==> src/rtl/dlfloat_pkg.sv <==
// rtl/dlfloat_pkg.sv - shared DLFloat16 constants and MAC scheduler state type
package dlfloat_pkg;

    localparam int DLF_W = 16;
    localparam logic [DLF_W-1:0] DLF_ZERO = 16'h0000;
    localparam logic [DLF_W-1:0] DLF_NAN  = 16'hFFFF;

    typedef enum logic [2:0] {
        IDLE,
        CLR,
        RUN,
        DRAIN,
        DONE
    } sched_state_t;

endpackage

==> src/rtl/dlfloat_rr_arb.sv <==
// rtl/dlfloat_rr_arb.sv - combinational round-robin pick of the next requester after last
module dlfloat_rr_arb
    import dlfloat_pkg::*;
#(
    parameter int NREQ = 2,
    parameter int IW   = $clog2(NREQ)
) (
    input  logic [NREQ-1:0] req,
    input  logic [IW-1:0]   last,
    output logic [NREQ-1:0] gnt,
    output logic [IW-1:0]   idx,
    output logic            any
);

    logic [IW-1:0] cand;

    // Scan from the farthest candidate to the nearest so the nearest hit after last wins.
    always_comb begin
        gnt  = '0;
        idx  = '0;
        any  = 1'b0;
        cand = '0;
        for (int off = NREQ; off >= 1; off--) begin
            cand = IW'((int'(last) + off) % NREQ);
            if (req[cand]) begin
                gnt       = '0;
                gnt[cand] = 1'b1;
                idx       = cand;
                any       = 1'b1;
            end
        end
    end

endmodule

==> src/rtl/dlfloat_mac_sched.sv <==
// rtl/dlfloat_mac_sched.sv - round-robin dot-product job scheduler for a shared DLFloat16 MAC (watchdog: DLMAC_SCHED_TIMEOUT_EN)
module dlfloat_mac_sched
    import dlfloat_pkg::*;
#(
    parameter int NREQ    = 2,
    parameter int LEN_W   = 8,
    parameter int MAC_LAT = 2,
    parameter int TO_W    = 6
) (
    input  logic                     clk,
    input  logic                     rst_n,
    input  logic [NREQ-1:0]          job_req,
    input  logic [NREQ*LEN_W-1:0]    job_len,
    output logic [NREQ-1:0]          grant,
    input  logic [NREQ-1:0]          op_valid,
    input  logic [NREQ*DLF_W-1:0]    op_a,
    input  logic [NREQ*DLF_W-1:0]    op_b,
    output logic [NREQ-1:0]          op_ready,
    output logic [DLF_W-1:0]         mac_a,
    output logic [DLF_W-1:0]         mac_b,
    output logic                     mac_clr,
    input  logic [DLF_W-1:0]         mac_acc,
    output logic                     res_valid,
    input  logic                     res_ready,
    output logic [DLF_W-1:0]         res_data,
    output logic [$clog2(NREQ)-1:0]  res_id,
    output logic                     res_err
);

    localparam int IW    = $clog2(NREQ);
    localparam int LAT_W = $clog2(MAC_LAT + 1);

    sched_state_t     state;
    logic [IW-1:0]    last_idx;
    logic [IW-1:0]    win;
    logic [LEN_W-1:0] len;
    logic [LEN_W-1:0] cnt;
    logic [LAT_W-1:0] lat_cnt;

    logic [NREQ-1:0]  arb_gnt;
    logic [IW-1:0]    arb_idx;
    logic             arb_any;

    logic [LEN_W-1:0] len_lane [NREQ];
    logic [DLF_W-1:0] a_lane   [NREQ];
    logic [DLF_W-1:0] b_lane   [NREQ];

    for (genvar i = 0; i < NREQ; i++) begin : g_lane
        assign len_lane[i] = job_len[i*LEN_W +: LEN_W];
        assign a_lane[i]   = op_a[i*DLF_W +: DLF_W];
        assign b_lane[i]   = op_b[i*DLF_W +: DLF_W];
    end

    dlfloat_rr_arb #(
        .NREQ (NREQ),
        .IW   (IW)
    ) u_arb (
        .req  (job_req),
        .last (last_idx),
        .gnt  (arb_gnt),
        .idx  (arb_idx),
        .any  (arb_any)
    );

`ifdef DLMAC_SCHED_TIMEOUT_EN
    logic [TO_W-1:0] to_cnt;
`else
    logic unused_to_w;
    assign unused_to_w = (TO_W > 0);
`endif

    // Job sequencing: grant, clear, stream pairs, drain the MAC pipeline, hold the result.
    always_ff @(posedge clk or negedge rst_n) begin
        if (!rst_n) begin
            state     <= IDLE;
            last_idx  <= IW'(NREQ - 1);
            win       <= '0;
            len       <= '0;
            cnt       <= '0;
            lat_cnt   <= '0;
            grant     <= '0;
            op_ready  <= '0;
            mac_a     <= DLF_ZERO;
            mac_b     <= DLF_ZERO;
            mac_clr   <= 1'b0;
            res_valid <= 1'b0;
            res_data  <= DLF_ZERO;
            res_id    <= '0;
            res_err   <= 1'b0;
`ifdef DLMAC_SCHED_TIMEOUT_EN
            to_cnt    <= '0;
`endif
        end else begin
            // Idle operand slots feed zeros so the accumulator is left untouched.
            mac_clr <= 1'b0;
            mac_a   <= DLF_ZERO;
            mac_b   <= DLF_ZERO;
            case (state)
                IDLE: begin
                    if (arb_any) begin
                        grant   <= arb_gnt;
                        win     <= arb_idx;
                        len     <= len_lane[arb_idx];
                        mac_clr <= 1'b1;
                        state   <= CLR;
                    end
                end
                CLR: begin
                    cnt     <= '0;
                    lat_cnt <= '0;
`ifdef DLMAC_SCHED_TIMEOUT_EN
                    to_cnt  <= '0;
`endif
                    if (len == '0) begin
                        state <= DRAIN;
                    end else begin
                        op_ready <= grant;
                        state    <= RUN;
                    end
                end
                RUN: begin
                    if (op_valid[win] && op_ready[win]) begin
                        mac_a <= a_lane[win];
                        mac_b <= b_lane[win];
                        cnt   <= cnt + LEN_W'(1);
`ifdef DLMAC_SCHED_TIMEOUT_EN
                        to_cnt <= '0;
`endif
                        if (cnt + LEN_W'(1) == len) begin
                            op_ready <= '0;
                            state    <= DRAIN;
                        end
                    end
`ifdef DLMAC_SCHED_TIMEOUT_EN
                    else if (to_cnt == {TO_W{1'b1}}) begin
                        op_ready  <= '0;
                        res_valid <= 1'b1;
                        res_data  <= DLF_NAN;
                        res_id    <= win;
                        res_err   <= 1'b1;
                        state     <= DONE;
                    end else begin
                        to_cnt <= to_cnt + TO_W'(1);
                    end
`endif
                end
                DRAIN: begin
                    lat_cnt <= lat_cnt + LAT_W'(1);
                    if (lat_cnt == LAT_W'(MAC_LAT - 1)) begin
                        res_valid <= 1'b1;
                        res_data  <= mac_acc;
                        res_id    <= win;
                        res_err   <= 1'b0;
                        state     <= DONE;
                    end
                end
                DONE: begin
                    if (res_ready) begin
                        res_valid <= 1'b0;
                        res_err   <= 1'b0;
                        grant     <= '0;
                        last_idx  <= win;
                        state     <= IDLE;
                    end
                end
                default: state <= IDLE;
            endcase
        end
    end

endmodule

==> config.mk <==
export PLATFORM = asap7
export DESIGN_NAME = dlfloat_mac_sched
export DESIGN_NICKNAME = d
export VERILOG_FILES = /design/src/rtl/dlfloat_pkg.sv /design/src/rtl/dlfloat_rr_arb.sv /design/src/rtl/dlfloat_mac_sched.sv
export SDC_FILE = /design/constraint.sdc
export NUM_CORES = 1
export LEC_CHECK = 0
export BUFFER_PORTS_ARGS = -buffer_cell BUFx4_ASAP7_75t_R
export CAP_MARGIN = 20
export CORE_ASPECT_RATIO = 0.8
export CORE_MARGIN = 1
export CORE_UTILIZATION = 57
export CORNER = TC
export CTS_CLUSTER_DIAMETER = 20
export DETAILED_ROUTE_END_ITERATION = 6
export PLACE_DENSITY = 0.88
export SYNTH_ARGS = -nofsm -noshare
export SYNTH_HDL_FRONTEND = slang
export SYNTH_SLANG_ARGS = --single-unit
==> constraint.sdc <==
# times in ps, capacitances in fF
create_clock -name clk -period 860 [get_ports clk]
set_clock_uncertainty 15 [all_clocks]
set_input_delay 86 -clock clk [delete_from_list [all_inputs] [get_ports clk]]
set_output_delay 86 -clock clk [all_outputs]
set_load 3 [all_outputs]
==> results of run 1 <==
## layout by cell type (no fill, tap or decap), types with 5 or more instances in the layout
| cell | synthesis | routed |
|---|---|---|
| BUFx4_ASAP7_75t_R | 0 | 166 |
| INVx1_ASAP7_75t_R | 80 | 80 |
| DFFASRHQNx1_ASAP7_75t_R | 78 | 78 |
| TIEHIx1_ASAP7_75t_R | 1 | 78 |
| AO21x1_ASAP7_75t_R | 43 | 43 |
| AND2x2_ASAP7_75t_R | 41 | 41 |
| AND3x1_ASAP7_75t_R | 40 | 40 |
| NAND2x1_ASAP7_75t_R | 33 | 33 |
| OA21x2_ASAP7_75t_R | 28 | 28 |
| AOI21x1_ASAP7_75t_R | 14 | 14 |
| OA211x2_ASAP7_75t_R | 10 | 10 |
| OR3x1_ASAP7_75t_R | 7 | 7 |
| AND4x1_ASAP7_75t_R | 7 | 7 |
| NOR2x1_ASAP7_75t_R | 6 | 6 |
| XNOR2x2_ASAP7_75t_R | 5 | 5 |
## cells in the mapped netlist (5+ instances only)
cell type                instances
AO21x1_ASAP7_75t_R              43
DFFASRHQNx1_ASAP7_75t_R         78
NOR2x1_ASAP7_75t_R               6
XNOR2x2_ASAP7_75t_R              5
BUFx2_ASAP7_75t_R               26
OR3x1_ASAP7_75t_R                7
AND4x1_ASAP7_75t_R               7
AND3x1_ASAP7_75t_R              40
OA211x2_ASAP7_75t_R             10
AOI21x1_ASAP7_75t_R             14
NAND2x1_ASAP7_75t_R             33
OA21x2_ASAP7_75t_R              28
AND2x2_ASAP7_75t_R              41
INVx1_ASAP7_75t_R               80
## cell families (layout without fill, tap and decap cells)
| family | Yosys count | count (layout) | share of synthesized area [%] |
|---|---|---|---|
| compound gates | 112 | 112 | 19.48 |
| xor+xnor | 10 | 10 | 2.565 |
| buf+inv | 111 | 255 | 9.519 |
| flops | 78 | 78 | 46.86 |
| other cells | 2 | 79 | 0.1386 |
| simple gates | 149 | 149 | 21.44 |
## report_power, final
group | leakage (nW) | total [mW] | switching, mW | internal [mW]
clock | 2.35 | 0.0734 | 0.0380 | 0.0354
combinational | 47.8 | 0.293 | 0.140 | 0.154
sequential | 12.6 | 0.180 | 0.0385 | 0.142
## layout make-up
| cell class | instances | area share, % |
|---|---|---|
| Tie cell | 79 | 4.111 |
| Clock buffer | 12 | 1.821 |
| Timing Repair Buffer | 160 | 19.38 |
| Sequential cell | 78 | 35.18 |
| Clock inverter | 3 | 0.3469 |
| Inverter | 80 | 4.163 |
| Multi-Input combinational cell | 271 | 32.65 |
| Tap cell | 68 | 2.359 |
## worst max-delay path, delay by kind of cell, from the launching register on
family          cells  cell delay (ps)
buf+inv             2               80
simple gates        2               81
flops               1              138
compound gates      2              194
## flip-flops by register name, summed over array words and instances, names as in the netlist, 2 cells and up
name	count
lat_cnt	2
op_ready	2
mac_a	16
state	3
cnt	8
len	8
res_data	16
grant	2
mac_b	16
## layer usage
layer	vias up	global-route usage [%]	wire length [µm]	part of all wire, %
M1	1847	-	-	-
M2	2468	22.49	442	33
M3	366	20.98	650	48
M4	98	4.331	158	12
M5	0	4.382	92	6.9
M6	0	0	0	0
M7	-	0	0	0
## path summary, 6_finish.rpt
check	endpoint	slack, ps	depth (start not counted)
worst max-delay path	cnt[3]$_DFFE_PN0P_	315	6
worst min-delay path	state[2]$_DFFE_PN0P_	32	3
worst max register to register	cnt[3]$_DFFE_PN0P_	315	6
worst min register to register	res_valid$_DFFE_PN0P_	45	1
max in group asynchronous	last_idx$_DFFE_PN1P_	706	1
min in group asynchronous	len[0]$_DFFE_PN0P_	33	1
## through the flow
| stage | hold WS [ps] | area (µm²) |
|---|---|---|
| after floorplan | 41.60 | 66.47 |
| after detailed placement | 46.29 | 82.23 |
| after CTS | 31.26 | 84.05 |
| after global placement | 43.86 | 82.23 |
| final | 32.09 | 84.05 |
| after global routing | 28.24 | 84.05 |
==> reports/results.tsv, run 1 <==
stage	metric	value	unit
sta	least setup slack across all paths after layout	315.0	ps
die	I/O pins	159	
sta	Min Clock Period, post-route	545.0	ps
cells_and_area	final layout net count	782	
yosys	Avg Cell Area, Syn	0.1366	µm²
die	die outline width	13.76	µm
yosys	fraction of registers with async set or reset after synthesis	100.0	%
sta	final clock period utilization by the worst path	63.37	%
clock_network	Clock Pin Slew Worst Setup and Hold Paths	24	ps
die	total die area	157.0	µm²
drt	total detailed-routing wirelength	1.343	mm
sta	total count of hold-check failures in the final report	0	
drt	number of remaining DRC errors	0	
clock_network	CTS buffer count	9	
worst_hold_path	Min-Delay Path Class	input pin to flop	
cells_and_area	combined area of the multi-input logic cells	27.44	µm²
worst_setup_path	element type at the critical path start	flop	
drt	drt via density	6.364	
power_and_ir_drop	Max IR drop VDD	1.785	mV
power_and_ir_drop	post-layout power	0.5470	mW
drt	DRC marker count from the first detailed-route iteration	108	
flow_run	Max Cap Viol	0	
sta	pin slew with the least headroom to its limit	266.6	ps
worst_setup_path	Critical Path AT	577	ps
yosys	Synthesis Warnings	1	
yosys	number of different library cells in the post-synthesis netlist	34	
sta	total negative slack for setup checks	0	ps
place	IO Port Bufs	157	
yosys	post-synth top area cell	DFFASRHQNx1_ASAP7_75t_R	
cells_and_area	Area Overhead vs Synth	33.20	%
power_and_ir_drop	P_leak	62.73	nW
sta	number of max-slew violations in the final report	0	
clock_network	cell at the root of the clock tree	BUFx4_ASAP7_75t_R	
sta	maximum clock rate	1.835	GHz
worst_setup_path	slowest stage delay, CP	145	ps
worst_setup_path	critical path data required time	892	ps
yosys	count of state elements after synthesis	78	
drt	mean routed wirelength per cell	1.788	µm
grt	global-route wire length before repair	2.167	mm
grt	maximum number of pins on one net before global-route repair	79	
grt	sum of overflow across all layers after global routing	0	
clock_network	maximum level of the CTS H-tree	3	
cells_and_area	fill cell total of the finished layout	528	
run_status	result of the run	finished clean	
sta	RSZ-0062 raised after global routing	false	
cells_and_area	area used by sequential logic in the layout	29.57	µm²
worst_setup_path	CP endpoint kind	flop	
sta	endpoints failing setup	0	
drt	number of detailed-routing iterations run before antenna repair	2	
clock_network	clock tree from TritonCTS	done	
place	minimum setup slack after placement	321.0	ps
cells_and_area	layout cell share with drive strength beyond 1	40.26	%
clock_network	clock latency at the later pin of the worst-skew pair	64	ps
yosys	fraction of post-synthesis cell area in the top cell type by area	46.86	%
clock_network	maximum buffer depth of the clock tree	2	
place	routability-driven placement congestion ratio	0.5417	
die	height of the die	11.41	µm
clock_network	number of sinks handled by clock tree synthesis	78	
worst_setup_path	Critical Path Slowest Stage Cell	AO32x1_ASAP7_75t_R	
cells_and_area	Core Util, Final	78.14	%
power_and_ir_drop	Power per Cell Area	6508	nW/µm²
worst_setup_path	Worst R2R Start	win$_DFFE_PN0P_	
die	initial core utilization	58.66	%
die	placement row count	34	
die	standard cell core area	107.6	µm²
clock_network	hold buffer count at cts	0	
place	Placed Cells incl. Taps	736	
yosys	most used flip-flop cell after synthesis	DFFASRHQNx1_ASAP7_75t_R	
drt	count of nets left with antenna violations after detail routing	0	
cells_and_area	total inserted antenna cells	0	
worst_setup_path	startpoint-to-endpoint class of the critical path	flop to flop	
clock_network	number of instances resized during post-cts repair	0	
sta	Slew HR	16.70	%
worst_setup_path	cells along the critical path	INVx1 > BUFx3 > AO32x1 > NAND2x1 > OA211x2 > NOR2x1	
worst_hold_path	hold wc startpoint	res_ready	
grt	GR Util All Layers	10.57	%
yosys	Cells after Synth	462	
worst_setup_path	start point of the critical path	win$_DFFE_PN0P_	
yosys	leading cell types by total area after synthesis	DFFASRHQNx1_ASAP7_75t_R 47%, AO21x1_ASAP7_75t_R 6.0%, AND2x2_ASAP7_75t_R 5.7%	
yosys	Mapped Area	63.10	µm²
yosys	fraction of the yosys area taken by sequential cells	46.86	%
grt	via count of the first global-routing pass	4567	
place	total half-perimeter wirelength after legalization and detailed placement	1.054	mm
worst_setup_path	top fanout value on the critical path	38	
clock_network	Post-CTS Setup Bufs	0	
cells_and_area	post-route insts no fill	751	
drt	via count	4779	
Power figures use the tool's default switching activity.
==> run 2: changes to the inputs <==
- CORE_UTILIZATION: 57 -> 47
- PLACE_DENSITY: 0.88 -> 0.78
- clock period: 860 -> 475 ps (I/O delays scaled with it)
==> reports/results.tsv, run 2 (synthesized netlist as in run 1, its figures left out) <==
stage	metric	value	unit	change
clock_network	Clock Pin Slew Worst Setup and Hold Paths	25	ps	about the same
place	total half-perimeter wirelength after legalization and detailed placement	1.051	mm	-0.33%
drt	DRC marker count from the first detailed-route iteration	120		+11%
worst_setup_path	critical path data required time	508	ps	-384 ps
sta	worst hold slack after final layout	5.247	ps	-26.84 ps
drt	total detailed-routing wirelength	1.368	mm	+1.9%
sta	pin slew with the least headroom to its limit	210.3	ps	-56.21 ps
cells_and_area	total inserted antenna cells	0		unchanged
clock_network	number of instances resized during post-cts repair	0		unchanged
drt	via count	4868		+1.9%
worst_setup_path	element type at the critical path start	flop		
die	total die area	184.9	µm²	+18%
worst_setup_path	number of cells on the worst reg-to-reg path	5		-1
worst_setup_path	Critical Path AT	396	ps	-182 ps
sta	RSZ-0062 raised after global routing	false		
clock_network	number of sinks handled by clock tree synthesis	78		unchanged
cells_and_area	Area Overhead vs Synth	35.70	%	
clock_network	clock tree from TritonCTS	done		
sta	final clock period utilization by the worst path	76.37	%	+13 points
cells_and_area	largest registers	mac_a (16), mac_b (16), res_data (16)		
sta	Min Clock Period, post-route	362.8	ps	-182.2 ps
die	initial core utilization	47.65	%	-11 points
sta	endpoints failing setup	0		unchanged
flow_run	Max Cap Viol	0		unchanged
drt	routed length on M2	491	µm	+11%
place	routability-driven placement congestion ratio	0.5759		+6.3%
clock_network	clock latency at the later pin of the worst-skew pair	64	ps	about the same
cells_and_area	most common cell after layout, fill and taps aside	BUFx4_ASAP7_75t_R		
sta	total negative slack for setup checks	0	ps	unchanged
grt	maximum number of pins on one net before global-route repair	79		unchanged
power_and_ir_drop	post-layout power	0.9892	mW	+81%
place	Placed Cells incl. Taps	746		+1.4%
sta	maximum clock rate	2.757	GHz	+50%
worst_hold_path	Min-Delay Path Class	input pin to asynchronous set/reset pin		
clock_network	Post-CTS Setup Bufs	0		unchanged
drt	number of remaining DRC errors	0		unchanged
grt	GR Util All Layers	9.263	%	-1.3 points
drt	drt via density	6.249		-1.8%
die	placement row count	38		+12%
clock_network	maximum level of the CTS H-tree	3		unchanged
drt	detailed-routed wire length on M3	633	µm	-2.6%
cells_and_area	most frequent cells in the layout	166 x BUFx4_ASAP7_75t_R, 80 x INVx1_ASAP7_75t_R, 78 x DFFASRHQNx1_ASAP7_75t_R, 78 x TIEHIx1_ASAP7_75t_R, 43 x AO21x1_ASAP7_75t_R		
cells_and_area	final layout net count	802		+2.6%
die	die outline width	14.95	µm	+8.7%
worst_setup_path	top fanout value on the critical path	8		-79%
power_and_ir_drop	Power per Cell Area	11550	nW/µm²	+77%
clock_network	hold buffer count at cts	17		+17
die	standard cell core area	132.4	µm²	+23%
cells_and_area	fill cell total of the finished layout	690		+31%
place	IO Port Bufs	157		unchanged
sta	least setup slack across all paths after layout	112.2	ps	-202.8 ps
clock_network	maximum buffer depth of the clock tree	2		unchanged
clock_network	cell at the root of the clock tree	BUFx4_ASAP7_75t_R		
sta	number of max-slew violations in the final report	0		unchanged
power_and_ir_drop	Max IR drop VDD	3.118	mV	+75%
drt	count of nets left with antenna violations after detail routing	0		unchanged
drt	mean routed wirelength per cell	1.756	µm	-1.8%
run_status	result of the run	finished clean		
grt	sum of overflow across all layers after global routing	0		unchanged
drt	number of detailed-routing iterations run before antenna repair	3		+1
cells_and_area	post-route insts no fill	779		+3.7%
die	I/O pins	159		unchanged
power_and_ir_drop	P_leak	63.94	nW	+1.9%
place	minimum setup slack after placement	119.4	ps	-201.6 ps
sta	total count of hold-check failures in the final report	0		unchanged
grt	global-route wire length before repair	2.215	mm	+2.2%
sta	Slew HR	34.27	%	+18 points
clock_network	CTS buffer count	9		unchanged
grt	via count of the first global-routing pass	4751		+4.0%
die	height of the die	12.36	µm	+8.4%
cells_and_area	layout cell share with drive strength beyond 1	41.96	%	+1.7 points
worst_setup_path	CP endpoint kind	flop		
drt	M4 Wirelength	160	µm	+1.3%
worst_setup_path	startpoint-to-endpoint class of the critical path	flop to flop		
## run 2: changes by cell type in the layout (fill, tap and decap cells not counted), sizes merged
cell  before  now
INV       83   84
BUF      172  191
## run 2: final timing paths
check / slack, ps / from / end
setup / recovery: 112 / cnt[1]$_DFFE_PN0P_ / state[0]$_DFFE_PN0P_
hold / removal: 5 / rst_n / mac_a[13]$_DFF_PN0_
setup reg to reg: 112 / cnt[1]$_DFFE_PN0P_ / state[0]$_DFFE_PN0P_
hold reg to reg: 44 / res_valid$_DFFE_PN0P_ / res_valid$_DFFE_PN0P_
max in group asynchronous: 335 / rst_n / last_idx$_DFFE_PN1P_
min in group clk: 6 / op_a[29] / mac_a[13]$_DFF_PN0_
## run 2: routing by layer
layer  part of all wire, %  vias up  GRT usage [%]
M1                       -     1887              -
M5                     6.1        0          3.159
M2                      36     2536          20.58
M4                      12       96          3.775
M3                      46      349          18.15
M6                       0        0              0
M7                       0        -              0
## run 2: layout make-up
class / count / area [µm²] / share of cell area, %
flip-flops and latches: 78 / 29.57 / 34.53
inverters: 80 / 3.499 / 4.086
multi-input cells: 271 / 27.44 / 32.05
clock inverters: 4 / 0.3499 / 0.4086
clock buffers: 11 / 1.327 / 1.549
tie cells: 79 / 3.455 / 4.035
repair buffers: 180 / 17.77 / 20.76
well taps: 76 / 2.216 / 2.588
## run 2: worst max-delay path, stage by stage, from the launching register on
cell and delay (ps):
DFFASRHQNx1_ASAP7_75t_R 90, OR5x1_ASAP7_75t_R 78, OR3x2_ASAP7_75t_R 53, XOR2x2_ASAP7_75t_R 37, AND5x1_ASAP7_75t_R 42, AO211x2_ASAP7_75t_R 27
## run 2: metrics by stage
step	cell area [µm²]	util (%)
after global placement	82.64	62.41
final	85.63	64.67
after CTS	85.56	64.61
after floorplan	66.47	-
after global routing	85.63	64.67
after detailed placement	82.64	62.41
## run 2: power breakdown
part,switching (mW),leakage (nW),total (mW),internal [mW]
logic,0.268,49.2,0.548,0.280
clock network,0.0682,2.10,0.124,0.0558
registers,0.0605,12.6,0.317,0.257
total,0.396,63.9,0.989,0.593
==> run 3: changes to the inputs <==
- clock period: 475 -> 330 ps (I/O delays scaled with it)
==> reports/results.tsv, run 3 (synthesized netlist as in run 1, its figures left out) <==
stage	metric	value	unit	change
drt	M4 Wirelength	158	µm	-1.3%
die	total die area	184.9	µm²	unchanged
clock_network	maximum buffer depth of the clock tree	2		unchanged
sta	final clock period utilization by the worst path	96.29	%	+20 points
run_status	result of the run	finished clean		
sta	endpoints failing setup	0		unchanged
cells_and_area	layout cell share with drive strength beyond 1	48.03	%	+6.1 points
clock_network	number of instances resized during post-cts repair	0		unchanged
clock_network	cell at the root of the clock tree	BUFx4_ASAP7_75t_R		
drt	via count	5289		+8.6%
worst_setup_path	top cell family by delay on the critical path	simple AND/OR/NAND/NOR gates		
place	total half-perimeter wirelength after legalization and detailed placement	1.099	mm	+4.6%
power_and_ir_drop	P_leak	70.80	nW	+11%
sta	number of max-slew violations in the final report	0		unchanged
sta	RSZ-0062 raised after global routing	false		
worst_setup_path	element type at the critical path start	flop		
worst_setup_path	Critical Path AT	351	ps	-45 ps
sta	total negative slack for setup checks	0	ps	unchanged
sta	Slew HR	61.72	%	+27 points
drt	detailed-routed wire length on M3	727	µm	+15%
die	height of the die	12.36	µm	unchanged
worst_setup_path	CP endpoint kind	flop		
grt	maximum number of pins on one net before global-route repair	44		-44%
sta	Min Clock Period, post-route	317.8	ps	-45.01 ps
drt	mean routed wirelength per cell	1.729	µm	-1.5%
die	standard cell core area	132.4	µm²	unchanged
worst_setup_path	startpoint-to-endpoint class of the critical path	flop to flop		
grt	via count of the first global-routing pass	5214		+9.7%
drt	count of nets left with antenna violations after detail routing	0		unchanged
worst_setup_path	top fanout value on the critical path	5		-3
flow_run	Max Cap Viol	0		unchanged
sta	pin slew with the least headroom to its limit	122.5	ps	-87.84 ps
worst_setup_path	Critical Path Slowest Stage Cell	OR5x1_ASAP7_75t_R		
drt	drt via density	6.143		-1.7%
clock_network	clock latency at the later pin of the worst-skew pair	64	ps	about the same
cells_and_area	Core Util, Final	69.43	%	+4.8 points
cells_and_area	total inserted antenna cells	0		unchanged
worst_setup_path	slowest stage delay, CP	67	ps	-23 ps
die	die outline width	14.95	µm	unchanged
worst_hold_path	Min-Delay Path Class	input pin to flop		
die	initial core utilization	47.65	%	unchanged
place	minimum setup slack after placement	19.23	ps	-100.2 ps
cells_and_area	most frequent cells in the layout	166 x BUFx4_ASAP7_75t_R, 87 x BUFx2_ASAP7_75t_R, 80 x INVx1_ASAP7_75t_R		
clock_network	CTS buffer count	9		unchanged
worst_setup_path	cells along the critical path	OR5x1 > OR3x2 > XOR2x2 > AND5x1 > AO211x2		
power_and_ir_drop	Power per Cell Area	15940	nW/µm²	+38%
cells_and_area	largest registers	mac_a (16), mac_b (16), res_data (16)		
grt	global-route wire length before repair	2.435	mm	+9.9%
drt	DRC marker count from the first detailed-route iteration	146		+22%
drt	number of detailed-routing iterations run before antenna repair	2		-1
die	I/O pins	159		unchanged
worst_setup_path	number of buffer and inverter stages on the critical path	0		unchanged
place	routability-driven placement congestion ratio	0.5553		-3.6%
clock_network	clock tree from TritonCTS	done		
cells_and_area	final layout net count	883		+10%
cells_and_area	Layout Cell Area excl Fill	91.94	µm²	+7.4%
die	placement row count	38		unchanged
power_and_ir_drop	Max IR drop VDD	4.887	mV	+57%
drt	routed length on M2	525	µm	+6.9%
sta	least setup slack across all paths after layout	12.23	ps	-99.99 ps
drt	top routing layer used	M5		
sta	total count of hold-check failures in the final report	0		unchanged
place	Placement Cell Area	83.78	µm²	+1.4%
cells_and_area	Area Overhead vs Synth	45.70	%	
drt	total detailed-routing wirelength	1.489	mm	+8.8%
cells_and_area	most common cell after layout, fill and taps aside	BUFx4_ASAP7_75t_R		
drt	number of remaining DRC errors	0		unchanged
clock_network	number of sinks handled by clock tree synthesis	78		unchanged
grt	GR Util All Layers	10.16	%	+0.89 points
worst_setup_path	critical path data required time	363	ps	-145 ps
place	IO Port Bufs	157		unchanged
clock_network	Clock Pin Slew Worst Setup and Hold Paths	26	ps	about the same
sta	maximum clock rate	3.147	GHz	+14%
clock_network	maximum level of the CTS H-tree	3		unchanged
grt	sum of overflow across all layers after global routing	0		unchanged
-- run 3: changes by cell type in the layout (fill, tap and decap cells not counted) --
cell	delta
BUFx2_ASAP7_75t_R	+69
BUFx10_ASAP7_75t_R	-1
INVx6_ASAP7_75t_R	+1
BUFx3_ASAP7_75t_R	+13
INVx4_ASAP7_75t_R	-1
CKINVDCx5p33_ASAP7_75t_R	+1
-- run 3: worst paths after layout --
path | startpoint | endpoint | slack, ps | depth (start not counted)
max in group asynchronous | rst_n | cnt[2]$_DFFE_PN0P_ | 190 | 5
worst max-delay path | cnt[4]$_DFFE_PN0P_ | state[0]$_DFFE_PN0P_ | 12 | 5
worst min-delay path | op_b[0] | mac_b[0]$_DFF_PN0_ | 7 | 4
worst min register to register | res_valid$_DFFE_PN0P_ | res_valid$_DFFE_PN0P_ | 43 | 1
worst max register to register | cnt[4]$_DFFE_PN0P_ | state[0]$_DFFE_PN0P_ | 12 | 5
min in group asynchronous | rst_n | mac_b[7]$_DFF_PN0_ | 14 | 4
-- run 3: layer usage --
layer | global-route usage [%] | vias to the layer above
M1 | - | 2051
M2 | 22.35 | 2775
M3 | 20.81 | 365
M4 | 3.522 | 98
M5 | 3.182 | 0
M6 | 0 | 0
M7 | 0 | -
-- run 3: metrics by stage --
step	total power, mW	std cells	hold slack (ps)
floorplan	1.067	539	-8.668
global placement	1.254	759	43.86
detailed placement	1.267	759	44.33
CTS	1.467	860	1.354
global route	1.518	861	3.831
finish	1.466	861	7.436
-- run 3: area by class of cell --
type	count	area (µm²)
inverter	80	3.499
timing repair buffer	261	23.87
sequential	78	29.57
tie	79	3.455
clock inverter	5	0.6998
tap	76	2.216
multi-input combinational	271	27.44
fill	650	40.47
clock buffer	11	1.196
-- run 3: where the power goes --
group / total (mW) / leakage [nW] / internal, mW / switching (mW)
clock: 0.177 / 2.05 / 0.0736 / 0.104
sequential: 0.442 / 12.6 / 0.369 / 0.0734
combinational: 0.846 / 56.1 / 0.436 / 0.411
-- run 3: worst register-to-register path: stages, from the launching register on --
cell,delay (ps)
DFFASRHQNx1_ASAP7_75t_R,65
OR5x1_ASAP7_75t_R,67
OR3x2_ASAP7_75t_R,53
XOR2x2_ASAP7_75t_R,39
AND5x1_ASAP7_75t_R,36
AO211x2_ASAP7_75t_R,28
-- run 3: timing repair --
item | in CTS | in global routing
hold buffers | 85 | 1
endpoints found under the hold margin | 119 | 2
setup buffers | 0 | 0
